$ cat src/rtl/dmem_pkg.sv
// Shared state type and default geometry for the data-memory arbiter.
package dmem_pkg;

  localparam int DMEM_ADDR_W = 16;
  localparam int DMEM_DATA_W = 64;
  localparam int DMEM_DEPTH  = 16;

  typedef enum logic [1:0] {
    IDLE   = 2'd0,
    ACCESS = 2'd1,
    DONE   = 2'd2
  } dmem_state_t;

endpackage

$ cat src/rtl/rr_arbiter.sv
// Combinational round-robin picker: first set request scanning upward from rr_ptr, with wrap.
module rr_arbiter #(
  parameter int NUM_CORES = 4,
  parameter int IDX_W     = (NUM_CORES > 1) ? $clog2(NUM_CORES) : 1
) (
  input  logic [NUM_CORES-1:0] req,
  input  logic [IDX_W-1:0]     rr_ptr,
  output logic [NUM_CORES-1:0] gnt,
  output logic [IDX_W-1:0]     gnt_idx,
  output logic                 gnt_valid
);

  always_comb begin
    int               pos;
    logic [IDX_W-1:0] sel;
    gnt       = '0;
    gnt_idx   = '0;
    gnt_valid = 1'b0;
    pos       = 0;
    sel       = '0;
    for (int k = 0; k < NUM_CORES; k++) begin
      pos = int'(rr_ptr) + k;
      if (pos >= NUM_CORES) pos = pos - NUM_CORES;
      sel = IDX_W'(pos);
      if (!gnt_valid && req[sel]) begin
        gnt_valid = 1'b1;
        gnt[sel]  = 1'b1;
        gnt_idx   = sel;
      end
    end
  end

endmodule

$ cat src/rtl/dmem_arbiter.sv
// Round-robin arbiter in front of the shared data RAM; one access in flight, out-of-range flagged.
// Optional grant/conflict counters are built when DMEM_ARB_STATS_EN is defined.
//
// state  | meaning
// IDLE   | waiting for a request; winner's addr/data/we latched on the leaving edge
// ACCESS | RAM strobe (mem_rd or mem_wr) high for this single cycle
// DONE   | core_ack/core_err pulse to the winner; rr_ptr moves past it
module dmem_arbiter
  import dmem_pkg::*;
#(
  parameter int NUM_CORES = 4,
  parameter int ADDR_W    = DMEM_ADDR_W,
  parameter int DATA_W    = DMEM_DATA_W,
  parameter int MEM_DEPTH = DMEM_DEPTH
) (
  input  logic                        clk,
  input  logic                        rst,
  input  logic [NUM_CORES-1:0]        core_req,
  input  logic [NUM_CORES-1:0]        core_we,
  input  logic [NUM_CORES*ADDR_W-1:0] core_addr,
  input  logic [NUM_CORES*DATA_W-1:0] core_wdata,
  output logic [NUM_CORES-1:0]        core_ack,
  output logic                        core_err,
  output logic [DATA_W-1:0]           core_rdata,
  output logic [ADDR_W-1:0]           mem_addr,
  output logic [DATA_W-1:0]           mem_wdata,
  output logic                        mem_wr,
  output logic                        mem_rd,
  input  logic [DATA_W-1:0]           mem_rdata
`ifdef DMEM_ARB_STATS_EN
  ,
  output logic [NUM_CORES*16-1:0]     stat_grants,
  output logic [15:0]                 stat_conflicts
`endif
);

  localparam int IDX_W = (NUM_CORES > 1) ? $clog2(NUM_CORES) : 1;
  localparam logic [ADDR_W:0] DEPTH_LIM = (ADDR_W+1)'(MEM_DEPTH);

  dmem_state_t          state;
  logic [IDX_W-1:0]     rr_ptr;
  logic [IDX_W-1:0]     cur;
  logic [NUM_CORES-1:0] cur_onehot;
  logic                 cur_err;
  logic                 mem_wr_q;

  logic [NUM_CORES-1:0] gnt_onehot;
  logic [IDX_W-1:0]     gnt_idx;
  logic                 req_any;
  logic [ADDR_W-1:0]    sel_addr;
  logic [DATA_W-1:0]    sel_wdata;
  logic                 sel_we;
  logic                 sel_err;
  logic [IDX_W-1:0]     ptr_next;

  rr_arbiter #(
    .NUM_CORES(NUM_CORES),
    .IDX_W    (IDX_W)
  ) u_rr (
    .req      (core_req),
    .rr_ptr   (rr_ptr),
    .gnt      (gnt_onehot),
    .gnt_idx  (gnt_idx),
    .gnt_valid(req_any)
  );

  assign sel_addr  = core_addr[int'(gnt_idx)*ADDR_W +: ADDR_W];
  assign sel_wdata = core_wdata[int'(gnt_idx)*DATA_W +: DATA_W];
  assign sel_we    = core_we[gnt_idx];
  assign sel_err   = {1'b0, sel_addr} >= DEPTH_LIM;
  assign ptr_next  = (cur == IDX_W'(NUM_CORES-1)) ? '0 : cur + 1'b1;

  // A store caught in ACCESS by reset must not reach the RAM on that edge.
  assign mem_wr = mem_wr_q & ~rst;

  always_ff @(posedge clk) begin
    if (rst) begin
      state      <= IDLE;
      rr_ptr     <= '0;
      cur        <= '0;
      cur_onehot <= '0;
      cur_err    <= 1'b0;
      mem_wr_q   <= 1'b0;
      mem_rd     <= 1'b0;
      mem_addr   <= '0;
      mem_wdata  <= '0;
      core_ack   <= '0;
      core_err   <= 1'b0;
      core_rdata <= '0;
    end else begin
      unique case (state)
        IDLE: begin
          if (req_any) begin
            cur        <= gnt_idx;
            cur_onehot <= gnt_onehot;
            cur_err    <= sel_err;
            mem_addr   <= sel_addr;
            mem_wdata  <= sel_wdata;
            mem_wr_q   <= !sel_err && sel_we;
            mem_rd     <= !sel_err && !sel_we;
            state      <= ACCESS;
          end
        end
        ACCESS: begin
          mem_wr_q <= 1'b0;
          mem_rd   <= 1'b0;
          if (cur_err)     core_rdata <= '0;
          else if (mem_rd) core_rdata <= mem_rdata;
          core_ack <= cur_onehot;
          core_err <= cur_err;
          state    <= DONE;
        end
        DONE: begin
          core_ack <= '0;
          core_err <= 1'b0;
          rr_ptr   <= ptr_next;
          state    <= IDLE;
        end
        default: state <= IDLE;
      endcase
    end
  end

`ifdef DMEM_ARB_STATS_EN
  logic conflict;
  assign conflict = (core_req & (core_req - NUM_CORES'(1))) != '0;

  always_ff @(posedge clk) begin
    if (rst) begin
      stat_grants    <= '0;
      stat_conflicts <= '0;
    end else begin
      if (state == IDLE && conflict && stat_conflicts != 16'hFFFF)
        stat_conflicts <= stat_conflicts + 16'd1;
      if (state == DONE && stat_grants[int'(cur)*16 +: 16] != 16'hFFFF)
        stat_grants[int'(cur)*16 +: 16] <= stat_grants[int'(cur)*16 +: 16] + 16'd1;
    end
  end
`endif

endmodule
$ cat config.mk
export PLATFORM = ihp-sg13g2
export DESIGN_NAME = dmem_arbiter
export DESIGN_NICKNAME = d
export VERILOG_FILES = /design/src/rtl/dmem_pkg.sv /design/src/rtl/rr_arbiter.sv /design/src/rtl/dmem_arbiter.sv
export SDC_FILE = /design/constraint.sdc
export NUM_CORES = 1
export LEC_CHECK = 0
export ABC_CLOCK_PERIOD_IN_PS = 1950
export CELL_PAD_IN_SITES_DETAIL_PLACEMENT = 1
export CELL_PAD_IN_SITES_GLOBAL_PLACEMENT = 1
export CORE_MARGIN = 20
export CORE_UTILIZATION = 48
export DETAILED_ROUTE_END_ITERATION = 16
export DONT_BUFFER_PORTS = 1
export PLACE_DENSITY_LB_ADDON = 0.08
export SYNTH_ARGS = -nofsm -noshare
export SYNTH_HDL_FRONTEND = slang
export SYNTH_SLANG_ARGS = --single-unit
$ cat constraint.sdc
create_clock -name clk -period 1.95 [get_ports clk]
set_input_delay 0.0975 -clock clk [delete_from_list [all_inputs] [get_ports clk]]
set_output_delay 0.0975 -clock clk [all_outputs]
set_load 0.01 [all_outputs]
==> metrics, run 1 <==
outcome=complete, but fails checks; failing checks=max-fanout violations, negative setup slack; HP Class=primary input to register; CP Class=register to register; Avg Synthesized Cell Area=19.04 um2; Reg power frac=49.4%; Internal=around 8000 uW; Setup TNS=-98.07 ps; Critical Path RT=around 2200 ps; drt pass-1 iters=5; die height=222.6 um; CTS sink cnt=162; # setup viols final=5; drt via density=7.269; Worst Setup SP=state[0]$_SDFFE_PP0P_; Worst EP arrival=approximately 2200 ps; fin cells=1327; GRT overflow=0; clock root cell=buf_8; net switching power=~2100 uW; PD cells=433.9 mW/mm2; maximum fanout along the worst path=8; Worst R2R Path Depth=10; setup ws final=-38.42 ps; layout overhead on the synthesized area=45.02%; row cnt=47; commonest non-fill, non-tap cell in the layout=dlygate4sd3_1; I/O Pins=about 550; DP HPWL=just over 40000 um; Yosys top cell by area=dfrbpq_1; register area share after synthesis=49.58%; Leak=approximately 0.65 uW; Tightest Pin Transition=around 270 ps; Tmin final=around 2000 ps; drt total wl=a little over 70000 um; Final GP Congestion=~0.74; vias in the first global route=8847; mapped cell area=between 0.015 and 0.02 mm2; final hold vios=0; setup slack, reg-to-reg=-40 ps; Max Transition Viols Final=0; crit end category=register; Syn. warnings=1; Placed Cells=1014; Initial Utilization=about 50%; Max-slew headroom=89.27%; total number of vias=9646; max-fanout violation count=2; Worst Setup Start Kind=register; antenna violations before repair=1; CTS tree=done; worst skew pair latency=about 380 ps; clock-pin slew on the worst setup and hold paths=30 ps; share of cells above drive strength 1=approximately 7.8%; Avg WL per Cell=53.43 um; tap cell count=0; DRC=0; worst hold stages=3; FF+latch count, synth=162; cell count after synthesis=841; skew final=14.57 ps; max-cap violation count=0; FF-to-FF Start=state[0]$_SDFFE_PP0P_; total core area=approximately 0.032 mm2; Sw Share=between 20% and 30%; pin count of the biggest net entering global routing=163; worst-case vdd ir drop=between 7 and 8 mV; first-pass GRT wire length=82630 um; maximum clock path buffer count=3; hold path startpoint=rst; Nets=roughly 1700; Distinct cells, synth=33; Gate power share=14.0%; Synth top area share=between 40% and 50%; total die area=0.04957 mm2; total CTS buffers=49; clock network power share=between 30 and 40%; die width=approximately 220 um; antenna viol nets, final=0; f_max=between 500 and 600 MHz; Starting DRT DRC Count=a little under 1000; top post-synthesis cells by area=dfrbpq_1 (50%), mux2_1 (11%), mux4_1 (8.3%); GRT Total Usage=15.56%; most frequent cells in the layout=dlygate4sd3_1 (237), tiehi (162), dfrbpq_1 (161); fin crit share=102.0%; H-tree depth=5; buffers added on ports=0
layout make-up:
class	count	area, um2
Fill cell	1809	9184
Sequential cell	162	7938
Multi-Input combinational cell	588	7169
Timing Repair Buffer	356	5378
Clock buffer	49	1504
Tie cell	162	1176
Inverter	7	39.92
Clock inverter	2	10.89
Antenna cell	1	5.443
routing by layer:
layer / track usage, % / wire length (um) / up-vias / share of wire [%]
Metal1: - / - / 4026 / -
Metal3: 22.83 / 28880 / 627 / 41
Metal4: 0.7690 / 5636 / 10 / 7.9
Metal2: 40.63 / 36350 / 4983 / 51
Metal5: 0 / 35 / - / 0.049
cell families (layout without fill, tap and decap cells):
family	after synthesis	after routing	share of synthesized area [%]
AO/OA/AOI/OAI	221	221	13.86
XOR/XNOR	1	1	0.09068
buffers and inverters	90	414	5.667
flip-flops	162	162	49.58
multiplexers	131	131	19.21
other	1	163	0.04534
AND/OR/NAND/NOR	235	235	11.55
power groups by stage:
| stage | combinational, uW | sequential [uW] | clock, uW |
|---|---|---|---|
| floorplan | 762 | 4910 | 0 |
| finish | 1410 | 4980 | 3690 |
| global route | 1490 | 4990 | 3830 |
| CTS | 1160 | 4970 | 3560 |
| global placement | 943 | 5000 | 0 |
| detailed placement | 969 | 5010 | 0 |
worst paths after layout:
| kind | end |
|---|---|
| max | core_rdata[59]$_SDFFE_PP0P_ |
| min | mem_wr_q$_SDFFE_PP0P_ |
| max reg2reg | core_rdata[59]$_SDFFE_PP0P_ |
| min reg2reg | mem_wdata[47]$_SDFFE_PP0P_ |
Yosys cell counts:
cell type / instances
nand2b_1: 7
inv_1: 6
nand3b_1: 1
nor3_1: 4
buf_16: 1
and2_1: 1
nand2_1: 125
a22oi_1: 112
nand2b_2: 2
buf_8: 9
nor2_1: 75
a21oi_2: 1
o21ai_1: 55
mux2_1: 96
buf_1: 50
or2_1: 1
nor2_2: 1
tiehi: 1
or3_1: 1
xnor2_1: 1
dfrbpq_1: 162
nand4_1: 2
nor4_2: 4
buf_2: 16
inv_2: 1
buf_4: 7
a21o_1: 1
mux4_1: 35
nand3_1: 8
a21oi_1: 51
and4_1: 1
a221oi_1: 1
nor2b_1: 2
critical path: stages (launching register included):
cell and delay (ps):
dfrbpq_1 220, inv_1 100, nor2_1 80, o21ai_1 60, buf_2 150, buf_2 170, buf_1 220, buf_1 200
a22oi_1 140, nor2_1 130, dlygate4sd3_1 410
stage by stage:
step           total power [uW]  instance area [um2]  hold slack [ps]  utilization, %  setup slack [ps]
2_1_floorplan              5672                17180            225.9               -             498.5
3_3_place_gp               5948                17520            223.6           54.08            -123.9
3_5_place_dp               5978                17540            220.2           54.12            -178.1
4_1_cts                    9697                21990           -107.5           67.87             5.495
5_1_grt                   10310                23220            4.805           71.66            -136.3
6_report                  10080                23220            2.831           71.66            -38.42
state kept, by name (all words and copies together) (netlist names):
signal      flops
mem_rd          1
core_ack        4
mem_wdata      64
cur             2
cur_err         1
rr_ptr          2
core_rdata     64
mem_wr_q        1
cur_onehot      4
state           2
core_err        1
mem_addr       16
what timing repair did:
action,CTS,global route
hold buffers,179,59
pin swaps,1,3
gates cloned,0,0
setup buffers,1,22
endpoints found under the setup margin,9,76
gates resized for setup,2,15
endpoints found under the hold margin,161,50
Power figures use the tool's default switching activity.
==> inputs of run 2 (changes only) <==
CORE_UTILIZATION = 42   (was 48)
==> metrics, run 2 (synthesized netlist as in run 1, its figures left out) <==
Critical Path RT=2190 ps; buffers added on ports=0; first-pass GRT wire length=between 70000 and 80000 um; GRT overflow=0; Final Util=~63%; FF-to-FF Start=rr_ptr[0]$_SDFFE_PP0P_; Avg WL per Cell=roughly 45 um; fin cells=between 1000 and 1500; Max Transition Viols Final=0; outcome=complete, but fails checks; CP Class=register to register; GRT Total Usage=roughly 13%; die height=approximately 240 um; most frequent cells in the layout=dlygate4sd3_1 (262), tiehi (162), dfrbpq_1 (161); setup slack, reg-to-reg=50 ps; Post-Place Cell Area=around 0.017 mm2; vias in the first global route=between 8000 and 9000; Initial Utilization=between 40% and 50%; hold endpoint=mem_rd$_SDFFE_PP0P_; worst hold stages=2; drt via density=between 6 and 7; H-tree depth=5; pin count of the biggest net entering global routing=approximately 160; FF+latch area=roughly 0.008 mm2; share of cells above drive strength 1=7.388%; layout overhead on the synthesized area=46.04%; Leak=0.9158 uW; HP Class=primary input to register; tap cell count=0; skew final=9.571 ps; hold path startpoint=rst; RSZ-0062 raised after global routing=true; Worst Setup SP=rr_ptr[0]$_SDFFE_PP0P_; fillers=2166; Tmin final=roughly 1900 ps; total core area=between 0.03 and 0.04 mm2; Nets=1734; net switching power=~1900 uW; drt pass-1 iters=4; crit end category=register; total die area=between 0.05 and 0.06 mm2; Internal=between 7000 and 8000 uW; Starting DRT DRC Count=approximately 760; PD cells=between 400 and 500 mW/mm2; total CTS buffers=between 40 and 50; die width=235.3 um; CTS sink cnt=roughly 160; maximum fanout along the worst path=8; Sw Share=between 10% and 20%; I/O Pins=roughly 550; worst skew pair latency=about 370 ps; failing checks=negative hold slack, max-fanout violations; max-fanout violation count=2; Hold Slack=-46.36 ps; drt total wl=roughly 61000 um; clock-pin slew on the worst setup and hold paths=around 30 ps; commonest non-fill, non-tap cell in the layout=dlygate4sd3_1; antenna violations before repair=0; max-cap violation count=0; antenna viol nets, final=0; Final GP Congestion=between 0.7 and 0.8; # setup viols final=0; Setup TNS=0 ps; clock root cell=buf_8; Tightest Pin Transition=~240 ps; CTS tree=done; Reg power frac=~50%; Worst R2R Path Depth=12; worst-case vdd ir drop=a little over 9 mV; f_max=roughly 530 MHz; final hold vios=46; maximum clock path buffer count=3; row cnt=50; R2R Path End=mem_wdata[4]$_SDFFE_PP0P_; Worst EP arrival=between 2000 and 2500 ps; Worst Setup Start Kind=register; Placed Cells=~1000; fin crit share=97.46%; clock network power share=about 36%; multi-input logic area=~0.0072 mm2; DP HPWL=between 40000 and 50000 um; total number of vias=between 8000 and 9000; DRC=0; Gate power share=between 10% and 20%; top flop regs=core_rdata: 64 flops, mem_wdata: 64 flops, mem_addr: 16 flops; post-route cell area=around 0.023 mm2; Max-slew headroom=90.31%
run 2: changes by cell type in the layout (fill, tap and decap cells not counted), sizes merged:
| cell | before | now |
|---|---|---|
| buf | 168 | 155 |
| dlygate4sd2 | 0 | 2 |
| dlygate4sd3 | 237 | 262 |
| antennanp | 1 | 7 |
run 2: stage by stage:
stage	setup slack (ps)	total power [uW]
5_1_grt	-52.48	10170
3_3_place_gp	1.933	5906
6_report	49.53	9878
2_1_floorplan	498.5	5672
4_1_cts	17.40	9674
3_5_place_dp	-5.492	5932
run 2: layout make-up:
class	instances	share of cell area [%]
Multi-Input combinational cell	588	30.66
Sequential cell	162	33.95
Antenna cell	7	0.1629
Clock inverter	2	0.04655
Timing Repair Buffer	370	23.56
Inverter	7	0.1707
Tie cell	162	5.028
Clock buffer	49	6.432
run 2: worst max-delay path by stage:
stage / end / slack [ps]
2_1_floorplan: mem_rd$_SDFFE_PP0P_ / 500
3_3_place_gp: mem_rd$_SDFFE_PP0P_ / 2
3_5_place_dp: mem_rd$_SDFFE_PP0P_ / -5
4_1_cts: mem_wdata[12]$_SDFFE_PP0P_ / 20
5_1_grt: mem_wdata[4]$_SDFFE_PP0P_ / -50
6_report: mem_wdata[4]$_SDFFE_PP0P_ / 50
run 2: power groups by stage:
stage	clock network (uW)	logic [uW]	registers (uW)
6_report	3590	1320	4970
5_1_grt	3770	1410	4990
4_1_cts	3590	1120	4970
3_5_place_dp	0	923	5010
3_3_place_gp	0	900	5010
2_1_floorplan	0	762	4910
run 2: metal layers:
metal / wire length (um) / part of all wire (%) / vias to the layer above / global-route usage (%)
Metal1: - / - / 4073 / -
Metal2: 32300 / 53 / 4504 / 31.77
Metal4: 2935 / 4.8 / 0 / 0.4285
Metal3: 25830 / 42 / 334 / 19.76
Metal5: 0 / 0 / - / 0
run 2: repair_timing:
action	in CTS	in global routing
endpoints found under the hold margin	160	32
gates resized for setup	0	12
setup buffers	0	13
hold buffers	190	75
endpoints found under the setup margin	0	71
run 2: critical path: stages, from the launching register on:
cell and delay (ps):
dfrbpq_2 210, nand2b_2 100, o21ai_1 60, a221oi_1 240, buf_8 150, buf_8 80
buf_8 100, buf_16 90, buf_8 90, mux2_1 180, dlygate4sd3_1 400, nand2_1 50
o21ai_1 40
==> inputs of run 3 (changes only) <==
--- a/constraint.sdc
+++ b/constraint.sdc
@@ -3,2 +3,2 @@
 set_output_delay 0.0975 -clock clk [all_outputs]
-set_load 0.01 [all_outputs]
+set_load 0.1 [all_outputs]
==> metrics, run 3 (synthesized netlist as in run 1, its figures left out) <==
outcome=complete, but fails checks; failing checks=negative hold slack, max-fanout violations; Max-slew headroom=between 70% and 80%; worst-case vdd ir drop=9.039 mV; Gate power share=~12%; maximum fanout along the worst path=8; PD cells=about 450 mW/mm2; Sw Share=about a quarter; total core area=~0.037 mm2; max-cap violation count=0; total die area=~0.055 mm2; die height=~240 um; Avg WL per Cell=between 40 and 50 um; most used cell along the critical path=buf_2; antenna violations before repair=0; Final Util=between 60% and 70%; Critical Path RT=between 2000 and 2500 ps; f_max=518.4 MHz; Final GP Congestion=about 0.72; DP HPWL=approximately 41000 um; fin cells=around 1400; Worst Setup Start Kind=register; total number of vias=between 8000 and 9000; clock network power share=~34%; I/O Pins=between 500 and 600; final hold vios=2; share of cells above drive strength 1=a little over 6%; commonest non-fill, non-tap cell in the layout=dlygate4sd3_1; fin crit share=between 90% and 100%; Slowest-stage cell, CP=dlygate4sd3_1; vias in the first global route=8786; setup ws final=20.88 ps; worst skew pair latency=370 ps; first-pass GRT wire length=~78000 um; Placed Cells=between 1000 and 1500; dpl ws=43.40 ps; CTS sink cnt=between 150 and 200; CTS tree=done; # diodes=0; pin count of the biggest net entering global routing=94; Starting DRT DRC Count=794; skew final=~8.6 ps; CP Class=register to register; top flop regs=core_rdata: 64 flops, mem_wdata: 64 flops, mem_addr: 16 flops; layout overhead on the synthesized area=45.37%; row cnt=50; Nets=around 1700; tap cell count=0; Worst EP arrival=between 2000 and 2500 ps; antenna viol nets, final=0; Initial Utilization=about 43%; Internal=between 7000 and 8000 uW; net switching power=2528 uW; Tmin final=between 1500 and 2000 ps; crit end category=register; HP Class=primary input to register; H-tree depth=5; drt via density=between 6 and 7; buffers added on ports=0; DRC=0; max-fanout violation count=1; CP Cell Sequence=nand2b_2 -> o21ai_1 -> a221oi_1 -> buf_2 -> buf_2 -> buf_8 -> buf_2 -> mux2_1 -> dlygate4sd3_1 -> a22oi_1 -> o21ai_1; maximum clock path buffer count=3; drt pass-1 iters=5; GRT Total Usage=between 10% and 20%; Setup TNS=0 ps; clock root cell=buf_8; total CTS buffers=between 40 and 50; Crit path largest cell delay=between 300 and 400 ps; most frequent cells in the layout=dlygate4sd3_1 (271), dfrbpq_1 (162), tiehi (162); Reg power frac=a little over half; clock-pin slew on the worst setup and hold paths=about 30 ps; # setup viols final=0; Tightest Pin Transition=roughly 500 ps; Leak=approximately 0.9 uW; Max Transition Viols Final=0; die width=235.3 um; drt total wl=approximately 60000 um; Hold Slack=-33.35 ps; GRT overflow=0
-- run 3: changes by cell type in the layout (fill, tap and decap cells not counted) --
cell | before | now
buf_1 | 67 | 88
dlygate4sd3_1 | 262 | 271
antennanp | 7 | 0
buf_16 | 20 | 16
buf_4 | 5 | 1
buf_2 | 17 | 14
buf_8 | 46 | 43
dlygate4sd2_1 | 2 | 0
dfrbpq_1 | 161 | 162
dfrbpq_2 | 1 | 0
-- run 3: metal layers --
| layer | track usage, % | up-vias | wire length (um) |
|---|---|---|---|
| Metal5 | 0.05663 | - | 43 |
| Metal4 | 0.4285 | 6 | 3133 |
| Metal1 | - | 4090 | - |
| Metal2 | 32.76 | 4424 | 31800 |
| Metal3 | 19.99 | 382 | 26040 |
-- run 3: final cells by class --
| class | instances | area (um2) |
|---|---|---|
| multi-input cells | 588 | 7169 |
| inverters | 7 | 39.92 |
| clock buffers | 49 | 1504 |
| flip-flops and latches | 162 | 7936 |
| fillers | 2196 | 13560 |
| clock inverters | 2 | 10.89 |
| repair buffers | 384 | 5441 |
| tie cells | 162 | 1176 |
-- run 3: power groups by stage --
stage | Combinational, uW | Sequential [uW] | Clock (uW)
final | 1300 | 5590 | 3570
after detailed placement | 911 | 5630 | 0
after floorplan | 762 | 5540 | 0
after CTS | 1150 | 5590 | 3590
after global routing | 1390 | 5610 | 3770
after global placement | 888 | 5620 | 0
-- run 3: what timing repair did --
| item | CTS | global route |
|---|---|---|
| setup buffers | 0 | 5 |
| hold endpoints to repair | 160 | 35 |
| gates resized for setup | 0 | 3 |
| setup endpoints to repair | 0 | 70 |
| hold buffers | 214 | 57 |
-- run 3: worst paths after layout --
check / startpoint / depth (start not counted) / slack, ps / to
worst min register to register: cur[1]$_SDFFE_PP0P_ / 2 / 320 / cur[1]$_SDFFE_PP0P_
worst min-delay path: rst / 3 / -30 / mem_wr_q$_SDFFE_PP0P_
worst max-delay path: rr_ptr[0]$_SDFFE_PP0P_ / 11 / 20 / mem_wdata[12]$_SDFFE_PP0P_
worst max register to register: rr_ptr[0]$_SDFFE_PP0P_ / 11 / 20 / mem_wdata[12]$_SDFFE_PP0P_
-- run 3: through the flow --
step	power (uW)	instance area, um2
after detailed placement	6539	17160
final	10460	23280
after CTS	10330	22170
after floorplan	6305	17180
after global routing	10760	23280
after global placement	6513	17160
-- run 3: critical path, delay by kind of cell (launching register included) --
kind,cells,cell delay (ps)
flops,1,230
mux,1,190
buf+inv,5,880
compound gates,4,360
simple gates,1,130
